===== config.mk =====
export PLATFORM = asap7
export DESIGN_NAME = uop_sequencer
export DESIGN_NICKNAME = d
export VERILOG_FILES = /design/src/rtl/uop_sequencer.sv
export SDC_FILE = /design/constraint.sdc
export NUM_CORES = 1
export LEC_CHECK = 0
export BUFFER_PORTS_ARGS = -buffer_cell BUFx2_ASAP7_75t_R
export CAP_MARGIN = 10
export CORE_ASPECT_RATIO = 1.75
export CORE_UTILIZATION = 30
export CORNER = WC
export DETAILED_ROUTE_END_ITERATION = 8
export PLACE_DENSITY = 0.64
export SYNTH_ARGS = -nofsm -noshare
export SYNTH_HDL_FRONTEND = slang
export SYNTH_SLANG_ARGS = --single-unit

===== constraint.sdc =====
# times in ps, capacitances in fF
create_clock -name clk -period 406 [get_ports clk]
set_clock_uncertainty 5 [all_clocks]
set_input_delay 81.2 -clock clk [delete_from_list [all_inputs] [get_ports clk]]
set_output_delay 81.2 -clock clk [all_outputs]
set_load 5 [all_outputs]

===== src/rtl/uop_sequencer.sv =====
// uop_sequencer: microcode engine for the curve point-operation blocks.
// Fetches 20-bit uops from a synchronous ROM, evaluates each uop's exec
// condition, issues it to the modular arithmetic datapath with a start/done
// handshake and stops on OPCODE_RDY (or with err when running off the ROM end).
//
// Uop format: [19:16] opcode, [15:11] src A, [10:6] src B, [5:2] dst, [1:0] exec.
module uop_sequencer #(
  parameter int unsigned ADDR_W     = 6,
  parameter int unsigned START_ADDR = 0
) (
  input  logic              clk,
  input  logic              rst_n,
  input  logic              ena,
  output logic              rdy,
  output logic              err,
  output logic [ADDR_W-1:0] uop_addr,
  input  logic [19:0]       uop_data,
  input  logic              cond,
  output logic              op_start,
  output logic [3:0]        op_opcode,
  output logic [4:0]        op_src_a,
  output logic [4:0]        op_src_b,
  output logic [3:0]        op_dst,
  input  logic              op_done
);

  localparam logic [3:0]        OPCODE_RDY = 4'h0;
  localparam logic [ADDR_W-1:0] START_A    = ADDR_W'(START_ADDR);
  localparam logic [ADDR_W-1:0] LAST_ADDR  = {ADDR_W{1'b1}};
  localparam logic [ADDR_W-1:0] ADDR_ONE   = {{(ADDR_W-1){1'b0}}, 1'b1};

  typedef enum logic [2:0] {
    S_IDLE   = 3'd0,
    S_FETCH  = 3'd1,
    S_DECODE = 3'd2,
    S_BUSY   = 3'd3,
    S_DONE   = 3'd4
  } state_e;

  // Exec field: 00 always, 01 if cond, 10 if !cond, 11 never.
  function automatic logic exec_ok(input logic [1:0] exec, input logic c);
    logic ok;
    case (exec)
      2'b00:   ok = 1'b1;
      2'b01:   ok = c;
      2'b10:   ok = ~c;
      2'b11:   ok = 1'b0;
      default: ok = 1'b0;
    endcase
    return ok;
  endfunction

  state_e            state_q, state_d;
  logic [ADDR_W-1:0] addr_q, addr_d;
  logic              rdy_q, rdy_d;
  logic              err_q, err_d;
  logic              start_q, start_d;
  logic [3:0]        opc_q, opc_d;
  logic [4:0]        src_a_q, src_a_d;
  logic [4:0]        src_b_q, src_b_d;
  logic [3:0]        dst_q, dst_d;
  logic              ena_dly_q;

  logic              start_s;
  state_e            adv_state_s;
  logic [ADDR_W-1:0] adv_addr_s;
  logic              adv_err_s;

  // Only a rising edge of ena requests a run; a held level never restarts.
  assign start_s = ena & ~ena_dly_q;

  // Advance to the next uop, or flag err when the current one is the last address.
  always_comb begin
    if (addr_q == LAST_ADDR) begin
      adv_state_s = S_DONE;
      adv_addr_s  = addr_q;
      adv_err_s   = 1'b1;
    end else begin
      adv_state_s = S_FETCH;
      adv_addr_s  = addr_q + ADDR_ONE;
      adv_err_s   = 1'b0;
    end
  end

  // Next-state and registered-output logic of the sequencing FSM.
  always_comb begin
    state_d = state_q;
    addr_d  = addr_q;
    rdy_d   = rdy_q;
    err_d   = err_q;
    start_d = 1'b0;
    opc_d   = opc_q;
    src_a_d = src_a_q;
    src_b_d = src_b_q;
    dst_d   = dst_q;
    case (state_q)
      S_IDLE: begin
        if (start_s) begin
          addr_d  = START_A;
          rdy_d   = 1'b0;
          err_d   = 1'b0;
          state_d = S_FETCH;
        end else begin
          state_d = S_IDLE;
        end
      end
      S_FETCH: begin
        // ROM data for addr_q becomes valid at the end of this cycle.
        state_d = S_DECODE;
      end
      S_DECODE: begin
        if (uop_data[19:16] == OPCODE_RDY) begin
          rdy_d   = 1'b1;
          state_d = S_DONE;
        end else if (exec_ok(uop_data[1:0], cond)) begin
          opc_d   = uop_data[19:16];
          src_a_d = uop_data[15:11];
          src_b_d = uop_data[10:6];
          dst_d   = uop_data[5:2];
          start_d = 1'b1;
          state_d = S_BUSY;
        end else begin
          state_d = adv_state_s;
          addr_d  = adv_addr_s;
          err_d   = adv_err_s;
          rdy_d   = adv_err_s;
        end
      end
      S_BUSY: begin
        // op_done counts even in the cycle op_start is high (zero-wait datapath).
        if (op_done) begin
          state_d = adv_state_s;
          addr_d  = adv_addr_s;
          err_d   = adv_err_s;
          rdy_d   = adv_err_s;
        end else begin
          state_d = S_BUSY;
        end
      end
      S_DONE: begin
        rdy_d   = 1'b1;
        state_d = S_IDLE;
      end
      default: begin
        rdy_d   = 1'b1;
        state_d = S_IDLE;
      end
    endcase
  end

  // State and output registers; reset aborts any program and leaves the engine idle with rdy high.
  always_ff @(posedge clk or negedge rst_n) begin
    if (!rst_n) begin
      state_q   <= S_IDLE;
      addr_q    <= {ADDR_W{1'b0}};
      rdy_q     <= 1'b1;
      err_q     <= 1'b0;
      start_q   <= 1'b0;
      opc_q     <= 4'h0;
      src_a_q   <= 5'h00;
      src_b_q   <= 5'h00;
      dst_q     <= 4'h0;
      ena_dly_q <= 1'b0;
    end else begin
      state_q   <= state_d;
      addr_q    <= addr_d;
      rdy_q     <= rdy_d;
      err_q     <= err_d;
      start_q   <= start_d;
      opc_q     <= opc_d;
      src_a_q   <= src_a_d;
      src_b_q   <= src_b_d;
      dst_q     <= dst_d;
      ena_dly_q <= ena;
    end
  end

  assign rdy       = rdy_q;
  assign err       = err_q;
  assign uop_addr  = addr_q;
  assign op_start  = start_q;
  assign op_opcode = opc_q;
  assign op_src_a  = src_a_q;
  assign op_src_b  = src_b_q;
  assign op_dst    = dst_q;

endmodule


After elaboration in Yosys (flattened, before gate mapping)
Cells that the tools add are included.
W data, S select, Z words.

storage, ports and cells
  flip-flop bits (word level) = 31
  output and inout bits = 27
  word-level logic and storage cells = 61

operators by class
  add/sub/neg operators = 1
  equal/unequal tests = 12
  multiplexer cells = 26
  bitwise gates (word level) = 5
  reductions and logical operators = 7

operator list
  cell                   number
  $mux W6                5
  $pmux W6 S3            1
  $mux W1                12
  $mux W3                4
  $pmux W3 S4            1
  $ne A2 B2 Y1 const B   4
  $pmux W1 S4            2
  $add A6 B1 Y6 const B  1
  $eq A3 B2 Y1 const B   2
  $eq A6 B6 Y1 const B   1
  $reduce_and A5 Y1      1
  $eq A2 B2 Y1 const B   2
  $logic_not A4 Y1       1
  $not A1 Y1             4
  $reduce_and A4 Y1      1
  $eq A3 B1 Y1 const B   1
  $logic_not A3 Y1       1
  $ne A3 B3 Y1 const B   1
  $pmux W1 S3            1
  $reduce_and A3 Y1      1
  $reduce_bool A3 Y1     1
  $eq A2 B1 Y1 const B   1
  $logic_not A2 Y1       1
  $and A1 B1 Y1          1

Longest topological paths before layout
Gate-level depths: netlist of run 1.

  depth after elaboration = 7
  gate-level depth with buffers = 7
  depth with buffers taken out = 6

Worst setup path after synthesis of run 1
OpenSTA, ideal clock, no wires.

  path kind = register to register
  from = reg state_q[0]
  to = reg addr_q[1] (netlist: uop_addr[1])
  setup time = 39.5 ps
  arrival time = 369.2 ps
  required time = 361.5 ps
  slack = -7.7 ps
  stages on the path, launching flop included = 7
  buffers on the path = 0
  cell sequence = DFFASRHQNx1 INVx2 AO21x1 AND2x2 OR4x2 OR4x1 OAI21x1

between the ends
  longest elaborated chain between the ends = 3
  elaborated cells between the ends (all ways) = 10
  those cells by class = eq/ne (6); mux (1); reduce/logical (3)

ends and longest elaborated chain
  item                                                                        RTL line  text
  start, declared                                                             53        state_e state_q, state_d;
  start signal, assigned                                                      165       state_q <= state_d;
  $eq A3 B2 Y1 / $logic_not A3 Y1 (equally long branches)                     96        case (state_q)
  $ne A2 B2 Y1 (no source line) / $reduce_bool A3 Y1 (equally long branches)  -
  $reduce_and A5 Y1 (no source line)                                          -
  end signal, assigned                                                        155       addr_q <= {ADDR_W{1'b0}};
  end signal, assigned                                                        166       addr_q <= addr_d;
  end, declared                                                               54        logic [ADDR_W-1:0] addr_q, addr_d;

Parallel ways exist; a longest one is shown, timed or not.
A chain may end at the register's enable or synchronous reset.

Worst setup path after layout of run 1
  from = reg state_q[1]
  to = reg addr_q[0] (netlist: uop_addr[0])

Same word-level chain as after synthesis.

==> results.md, run 1 <==
* #FFs+latches synth at 31
* CP Depth at 7
* Min Tclk post-route at roughly 410 ps
* RD Place Congestion at about 0.52
* Post-DP HPWL at approximately 390 µm
* TritonCTS sink count at 31
* Crit Path Max Fanout at 4
* DR iter-0 viols at 14
* CTS tree: built
* CP bufs+invs at 2
* Outcome: complete, no violations
* Gr usage total at between 5 and 6%
* YS warnings at 1
* M3 Track Usage GR at a little under an eighth
* Crit path kind: reg2reg
* Mapped Area at roughly 22 µm²
* Final wirelength at slightly above 500 µm
* Fraction of layout instances using a drive strength above 1 at roughly 38%
* Largest net degree at the start of global routing at 21
* Routed Antenna Nets at 0
* Sequential element share of the synthesized area at between 50% and 60%
* Grt ovf at 0
* Starting Density at just over 30%
* Top cells by count, synth: DFFASRHQNx1, INVx1, AO21x1
* Drt drc at 0
* Pwr Density at around 12,000 nW/µm²
* Yosys cell types at 29
* Die height at between 10 and 15 µm
* Syn Area/Cell at approximately 0.14 µm²
* Synth top area share at a little over half
* Final hold vios at 0
* Post-route clock period utilization at 99.8%
* IO Port Bufs at between 50 and 60
* Setup TNS at 0 ps
* Worst Setup End Kind: flip-flop
* Worst path max stage delay at 103 ps
* Critical Path RT at about 450 ps
* Synth top area cells: DFFASRHQNx1, AO21x1, INVx1, AND3x1, OA21x2
* LEAKAGE at between 300 and 400 nW
* RSZ-0062 raised after global routing: yes
* Vias/cell at 5.27
* CTS clk-pin slew, worst paths at approximately 30 ps
* Core Footprint at ~72 µm²
* Relative slew slack at around 58%
* Synth-to-Final Area Change at 41.7%
* Vias in the first global route at around 1.7k
* Worst path arrival time at 449 ps
* Final Core Density at around 44%
* Asr flop ratio synth at 100%
* Nets at around 290
* Slowest stage cell, crit path: DFFASRHQNx1
* Number of diodes at 0
* First-pass GRT wire length at roughly 760 µm
* Most area-hungry cell type in the Yosys netlist: DFFASRHQNx1
* GRT M2 Usage at under 10%
* Row cnt at ~40
* CP Cell Sequence: BUFx3 -> AO21x1 -> AND2x2 -> OR4x2 -> BUFx3 -> NOR2x1 -> AO21x1
* Post-Synthesis Cells at around 160
* Routed vias at ~1.8k
* Max-Cap Viols at 0
* Most used routing layer: M3
* First drt pass iteration count at 2
* Die area at around 110 µm²
* Largest delay contributor family on the critical path: simple AND/OR/NAND/NOR gates
* Die Span X at 8.52 µm
* CTS Buffer Depth at 2
* Startpoint Class: flip-flop
* Top_reg_cell synth: DFFASRHQNx1
* Cts bufs inserted at 5
* Final setup fails at 0
* H-tree levels at 2
* Drt wl/cell at approximately 1.5 µm
* Final Slew Violations at 0
* Clock Latency Late Sink at 77 ps
* Hold crit path type: in2async
* Worst Max-Slew Pin Slew at about 140 ps
* M4 Use GR at about 2.3%
* Achievable Freq at roughly 2500 MHz
* IO Count at 52
* Clock Tree Root: BUFx4
* Fin Hold WS at 14.3 ps
* Peak VDD IR at approximately 2.2 mV
* R2R depth at 7
[kinds of logic (layout without fill, tap and decap cells)]
logic type / count (synthesis) / after routing / synth area share, %
compound gates: 38 / 38 / 17.1
buf+inv: 39 / 111 / 9.07
flops: 31 / 31 / 52.6
other cells: 1 / 31 / 0.196
simple gates: 50 / 50 / 21.0
[cell type report]
type | instances | area [µm²]
Tap cell | 82 | 2.39
Tie cell | 31 | 1.36
Fill cell | 410 | 40.1
Timing Repair Buffer | 70 | 5.31
Sequential cell | 31 | 11.8
Multi-Input combinational cell | 88 | 8.51
Clock buffer | 8 | 0.860
Inverter | 33 | 1.47
[metal layers]
layer | part of all wire [%] | routed length (µm) | up-vias
M1 | - | - | 694
M6 | 0 | 0 | 0
M5 | 6.3 | 32 | 0
M3 | 52 | 264 | 110
M4 | 9.7 | 49 | 31
M2 | 32 | 160 | 971
M7 | 0 | 0 | -
[what timing repair did]
item | CTS | global route
setup endpoints to repair | 0 | 21
hold buffers | 1 | 0
setup buffers | 0 | 1
gates resized for setup | 0 | 1
hold endpoints to repair | 1 | 0
[power breakdown]
part           leakage [nW]  switching (mW)  internal [mW]
Clock                  14.4          0.0226         0.0291
Combinational           218           0.123         0.0862
Sequential             69.0          0.0103          0.106
[through the flow]
| step | cells | instance area (µm²) | worst slack (ps) | power (mW) |
|---|---|---|---|---|
| final | 343 | 31.7 | 0.812 | 0.378 |
| after global routing | 343 | 31.7 | -6.11 | 0.393 |
| after CTS | 341 | 31.5 | 0.491 | 0.378 |
| after detailed placement | 332 | 30.5 | 6.09 | 0.325 |
| after global placement | 332 | 30.5 | 8.71 | 0.324 |
| after floorplan | 189 | 23.6 | -7.27 | 0.270 |
[registers in the layout (all words and copies together), names as in the netlist]
name and flops:
ena_dly_q 1, err 1, op_dst 4, op_opcode 4
op_src_a 5, op_src_b 5, op_start 1, rdy 1
state_q 3, uop_addr 6
[final timing paths]
kind | end | slack [ps] | from
setup / recovery | uop_addr[0]$_DFFE_PN0P_ | 0.8 | state_q[1]$_DFF_PN0_
max in group asynchronous | op_src_b[4]$_DFFE_PN0P_ | 271 | rst_n
setup reg to reg | uop_addr[0]$_DFFE_PN0P_ | 0.8 | state_q[1]$_DFF_PN0_
hold reg to reg | op_opcode[3]$_DFFE_PN0P_ | 96 | op_opcode[3]$_DFFE_PN0P_
min in group clk | ena_dly_q$_DFF_PN0_ | 28 | ena
hold / removal | op_src_a[4]$_DFFE_PN0P_ | 14 | rst_n
[placed cells by master, fill, tap and decap left out, drive strengths merged, types with 3 or more instances in the layout]
cell       instances
OR2                3
DFFASRHQN         31
AND2               6
OA21               6
OR4                6
AND3              16
INV               33
NAND2              6
OR3                3
TIEHI             31
NOR2               6
BUF               78
AO21              21
Power figures use the tool's default switching activity.
==> run 2, diff against run 1 <==
Settings changed: CTS_BUF_LIST set to BUFx8_ASAP7_75t_R BUFx16f_ASAP7_75t_R.
==> run 2 against run 1 <==
  * Largest cell class unchanged
  * Critical path type unchanged
  * Non-clock buffer count down 1
  * First-iteration DRC count down 7.1%
  * Clock power up 12%
==> results.md, run 2 (synthesis results as in run 1) <==
* Outcome: complete, no violations
* DR WL M3 at 260 µm
* First drt pass iteration count at 3
* Routed vias at between 1.5k and 2k
* Max-Cap Viols at 0
* Grt ovf at 0
* Final wirelength at about 500 µm
* Row cnt at 41
* Highest metal used: M5
* Post-DP HPWL at between 300 and 400 µm
* CTS Buffer Depth at 2
* Final setup fails at 0
* Largest net degree at the start of global routing at 21
* Hold endpoint: ena_dly_q$_DFF_PN0_
* IO Count at 52
* FF/Latch Area at ~12 µm²
* Max reg flops at 6
* Synth-to-Final Area Change at 42.0%
* Fraction of layout instances using a drive strength above 1 at between 30% and 40%
* Clock Latency Late Sink at approximately 66 ps
* Core Footprint at ~72 µm²
* Hold crit path type: in2reg
* Final Slew Violations at 0
* H-tree levels at 2
* Hold path startpoint: ena
* Nets at between 200 and 300
* CTS clk-pin slew, worst paths at 21 ps
* Critical Path RT at ~440 ps
* TritonCTS sink count at 31
* Worst Max-Slew Pin Slew at about 130 ps
* RD Place Congestion at between 0.5 and 0.6
* Worst Setup End Kind: flip-flop
* Crit Path Max Fanout at 4
* R2R depth at 7
* Vias in the first global route at roughly 1.7k
* WL M2 at 159 µm
* RSZ-0062 raised after global routing: yes
* Multi-input gate area at 8.51 µm²
* Worst r2r dst: uop_addr[0]$_DFFE_PN0P_
* Number of diodes at 0
* Cts hold-fix bufs at 0
* Place WS at approximately 6.1 ps
* Achievable Freq at approximately 2500 MHz
* Cts bufs inserted at 5
* Setup TNS at 0 ps
* IO Port Bufs at a little over 50
* Worst path arrival time at about 440 ps
* CTS tree: built
* Drt drc at 0
* Starting Density at a little under a third
* Drt wl/cell at around 1.5 µm
* Vias/cell at between 5 and 6
* Crit path kind: reg2reg
* Die height at approximately 13 µm
* Commonest non-fill, non-tap cell in the layout: BUFx2
* R2R Setup Slk at 1 ps
* First-pass GRT wire length at roughly 760 µm
* Wire length on M4 at between 40 and 50 µm
* Relative slew slack at roughly 58%
* Final Worst Setup Slack at between 0.9 and 1 ps
* Startpoint Class: flip-flop
* Final hold vios at 0
* Min Tclk post-route at around 400 ps
* Die Span X at ~8.5 µm
* Total power at between 0.3 and 0.4 mW
* Routed Antenna Nets at 0
* Gr usage total at around 5.4%
* Die area at roughly 110 µm²
* Post-route clock period utilization at roughly 100%
* Clock Tree Root: BUFx8
* Most frequent cells in the layout: BUFx2, INVx1, DFFASRHQNx1, TIEHIx1, AO21x1
* Hold depth at 1
* Filler cells at roughly 400
* Peak VDD IR at between 2 and 3 mV
* Pwr Density at about 12,000 nW/µm²
* DR iter-0 viols at 13
* Reg2reg start: state_q[1]$_DFF_PN0_
* LEAKAGE at ~300 nW
[run 2: cell count changes in the layout (fill, tap and decap cells not counted), moves of 2 or more]
cell / before / now
BUFx4: 5 / 0
INVx1: 31 / 33
BUFx8: 0 / 5
BUFx2: 66 / 64
[run 2: repair_timing]
action | 4_1_cts | 5_1_grt
setup endpoints to repair | 0 | 16
resized for setup | 0 | 0
setup buffers | 0 | 1
[run 2: area by class of cell]
class                   instances  area share (%)
inverters                      33            4.64
clock inverters                 3           0.460
clock buffers                   5            2.76
multi-input cells              88            26.8
flip-flops and latches         31            37.0
well taps                      82            7.54
repair buffers                 69            16.5
tie cells                      31            4.27
[run 2: power by group]
group          switching (mW)  internal (mW)  leakage, nW  total (mW)
Sequential             0.0104          0.106         69.0       0.117
Clock                  0.0238         0.0338         17.9      0.0577
Combinational           0.123         0.0858          216       0.209
Total                   0.157          0.226          303       0.383
[run 2: stage by stage]
| step | instances | instance area, µm² | hold slack [ps] | utilization, % |
|---|---|---|---|---|
| 2_1_floorplan | 189 | 23.6 | 33.4 | - |
| 3_3_place_gp | 332 | 30.5 | 88.2 | 42.6 |
| 3_5_place_dp | 332 | 30.5 | 88.8 | 42.6 |
| 4_1_cts | 340 | 31.6 | 15.1 | 44.0 |
| 5_1_grt | 342 | 31.7 | 13.5 | 44.2 |
| 6_report | 342 | 31.7 | 16.3 | 44.2 |
[run 2: layer usage]
metal  track usage (%)  up-vias
M1                   -      692
M2                9.42      941
M3                11.5       98
M4                2.35       34
M5                3.01        0
M6                   0        0
M7                   0        -
[run 2: worst max-delay path by stage]
stage / start / end / slack (ps) / cells after the start
after floorplan: state_q[0]$_DFF_PN0_ / uop_addr[3]$_DFFE_PN0P_ / -7 / 6
after global placement: uop_data[17] / uop_addr[1]$_DFFE_PN0P_ / 9 / 7
after detailed placement: uop_data[17] / uop_addr[3]$_DFFE_PN0P_ / 6 / 7
after CTS: state_q[1]$_DFF_PN0_ / op_opcode[3]$_DFFE_PN0P_ / 3 / 7
after global routing: state_q[1]$_DFF_PN0_ / uop_addr[0]$_DFFE_PN0P_ / -5 / 7
final: state_q[1]$_DFF_PN0_ / uop_addr[0]$_DFFE_PN0P_ / 1 / 7
[run 2: critical path: stages, from the launching register on]
cell         delay, ps
DFFASRHQNx1        100
BUFx3               40
AO21x1              31
AND2x2              35
OR4x2               81
BUFx3               40
NOR2x1              18
AO21x1              24
==> run 3, diff against run 2 <==
Settings changed: SETUP_SLACK_MARGIN set to 20.0.
==> run 3 against run 2 <==
  * Register-to-register slack better by 16 ps
  * Clock power grew 15%
  * Core utilization rose by 0.30 points
  * Sequential share of layout area shrank 0.25 points
  * First-iteration DRC count is 120% higher
  * Maximum frequency rose by 4.0%
  * Final cell count stayed put
  * Setup slack improved by 16 ps
  * Via count grew 1.1%
  * Critical path type unchanged
  * Critical endpoint is now uop_addr[3]$_DFFE_PN0P_
==> results.md, run 3 (synthesis results as in run 1) <==
* Outcome: complete, no violations
* Cells after DPL at 332
* Startpoint Class: flip-flop
* Max-Cap Viols at 0
* Min Tclk post-route at between 300 and 400 ps
* CTS Buffer Depth at 2
* Commonest non-fill, non-tap cell in the layout: BUFx2
* Clock Latency Late Sink at about 67 ps
* CP Cell Sequence: INVx2 -> AND2x4 -> AND3x2 -> OR4x2 -> OR4x1 -> OAI21x1
* TritonCTS sink count at 31
* Worst Max-Slew Pin Slew at 137 ps
* Synth-to-Final Area Change at 43.0%
* LEAKAGE at around 300 nW
* Routed Antenna Nets at 0
* Place WS at 0.656 ps
* Drt drc at 0
* Hold crit path type: in2reg
* Vias in the first global route at 1,760
* Worst Setup End Kind: flip-flop
* Filler cells at 404
* Largest delay contributor family on the critical path: simple AND/OR/NAND/NOR gates
* Peak VDD IR at 2.66 mV
* CP bufs+invs at 1
* IO Port Bufs at 51
* Max reg flops at 6
* Grt ovf at 0
* Critical Path RT at roughly 440 ps
* Largest net degree at the start of global routing at 20
* R2R depth at 6
* CTS tree: built
* Slowest stage cell, crit path: DFFASRHQNx1
* Setup TNS at 0 ps
* Gr usage total at under 10%
* Routed vias at 1,785
* Final setup fails at 0
* Worst path arrival time at 421 ps
* Crit Path Max Fanout at 5
* Final Worst Setup Slack at ~17 ps
* FF/Latch Area at around 12 µm²
* Total power at between 0.3 and 0.4 mW
* First-pass GRT wire length at 807 µm
* Clock Tree Root: BUFx8
* Most frequent cells in the layout: BUFx2, INVx1, DFFASRHQNx1, TIEHIx1, AO21x1
* Post-route clock period utilization at a little over nine tenths
* Achievable Freq at 2570 MHz
* Starting Density at between 30% and 40%
* Worst path max stage delay at slightly below 100 ps
* Final Core Density at between 40% and 50%
* R2R Setup Slk at 17 ps
* IO Count at 52
* RSZ-0062 raised after global routing: yes
* Fraction of layout instances using a drive strength above 1 at approximately 38%
* Die area at between 100 and 150 µm²
* Pwr Density at roughly 12,000 nW/µm²
* Vias/cell at between 5 and 6
* Hold depth at 1
* CTS clk-pin slew, worst paths at roughly 21 ps
* Drt wl/cell at 1.51 µm
* Final Slew Violations at 0
* Crit path kind: reg2reg
* Non-filler cells, final at 342
* Die Span X at ~8.5 µm
* Cts bufs inserted at 5
* Multi-input gate area at roughly 8.5 µm²
* First drt pass iteration count at 4
* Final wirelength at about 520 µm
* Final hold vios at 0
* Relative slew slack at ~57%
* Core Footprint at around 70 µm²
* Number of diodes at 0
* Die height at between 10 and 15 µm
* CP Depth at 6
* DR iter-0 viols at 28
* H-tree levels at 2
* Row cnt at 41
* Nets at 284
* Post-DP HPWL at approximately 400 µm
* RD Place Congestion at around 0.54
* Cts hold-fix bufs at 0
[run 3: cell count changes in the layout (fill, tap and decap cells not counted)]
cell    delta
INVx1      -2
BUFx6f     +1
INVx3      +1
BUFx3      -1
BUFx8      +1
[run 3: timing repair]
item | CTS | global route
pin swaps | 0 | 0
endpoints found under the setup margin | 4 | 16
setup buffers | 1 | 0
cloned | 1 | 0
resized for setup | 0 | 1
[run 3: cell type report]
class | instances | area share, %
Sequential cell | 31 | 36.8
Multi-Input combinational cell | 88 | 26.7
Timing Repair Buffer | 69 | 16.5
Tap cell | 82 | 7.49
Inverter | 33 | 4.61
Tie cell | 31 | 4.24
Clock buffer | 6 | 3.29
Clock inverter | 2 | 0.411
[run 3: where the power goes]
group | internal (mW) | switching (mW) | total (mW)
clock network | 0.0404 | 0.0262 | 0.0666
registers | 0.106 | 0.0105 | 0.117
logic | 0.0877 | 0.124 | 0.212
[run 3: routing by layer]
layer / track usage (%) / up-vias / share of wire (%) / wire length [µm]
M1: - / 692 / - / -
M2: 9.90 / 968 / 30 / 156
M3: 12.7 / 97 / 54 / 277
M4: 2.88 / 28 / 10 / 53
M5: 3.30 / 0 / 5.4 / 28
M6: 0 / 0 / 0 / 0
M7: 0 / - / 0 / 0
[run 3: worst paths after layout]
check | end | from
max | uop_addr[3]$_DFFE_PN0P_ | state_q[1]$_DFF_PN0_
min | ena_dly_q$_DFF_PN0_ | ena
max reg2reg | uop_addr[3]$_DFFE_PN0P_ | state_q[1]$_DFF_PN0_
min reg2reg | op_src_b[1]$_DFFE_PN0P_ | op_src_b[1]$_DFFE_PN0P_
max in group asynchronous | op_dst[3]$_DFFE_PN0P_ | rst_n
min in group asynchronous | op_src_a[0]$_DFFE_PN0P_ | rst_n
[run 3: per-stage QoR]
stage                     instance area [µm²]  hold WS [ps]
after floorplan                          23.7          33.4
after global placement                   30.6          88.4
after detailed placement                 30.6          88.4
after CTS                                31.9          14.1
after global routing                     31.9          13.1
final                                    31.9          15.0
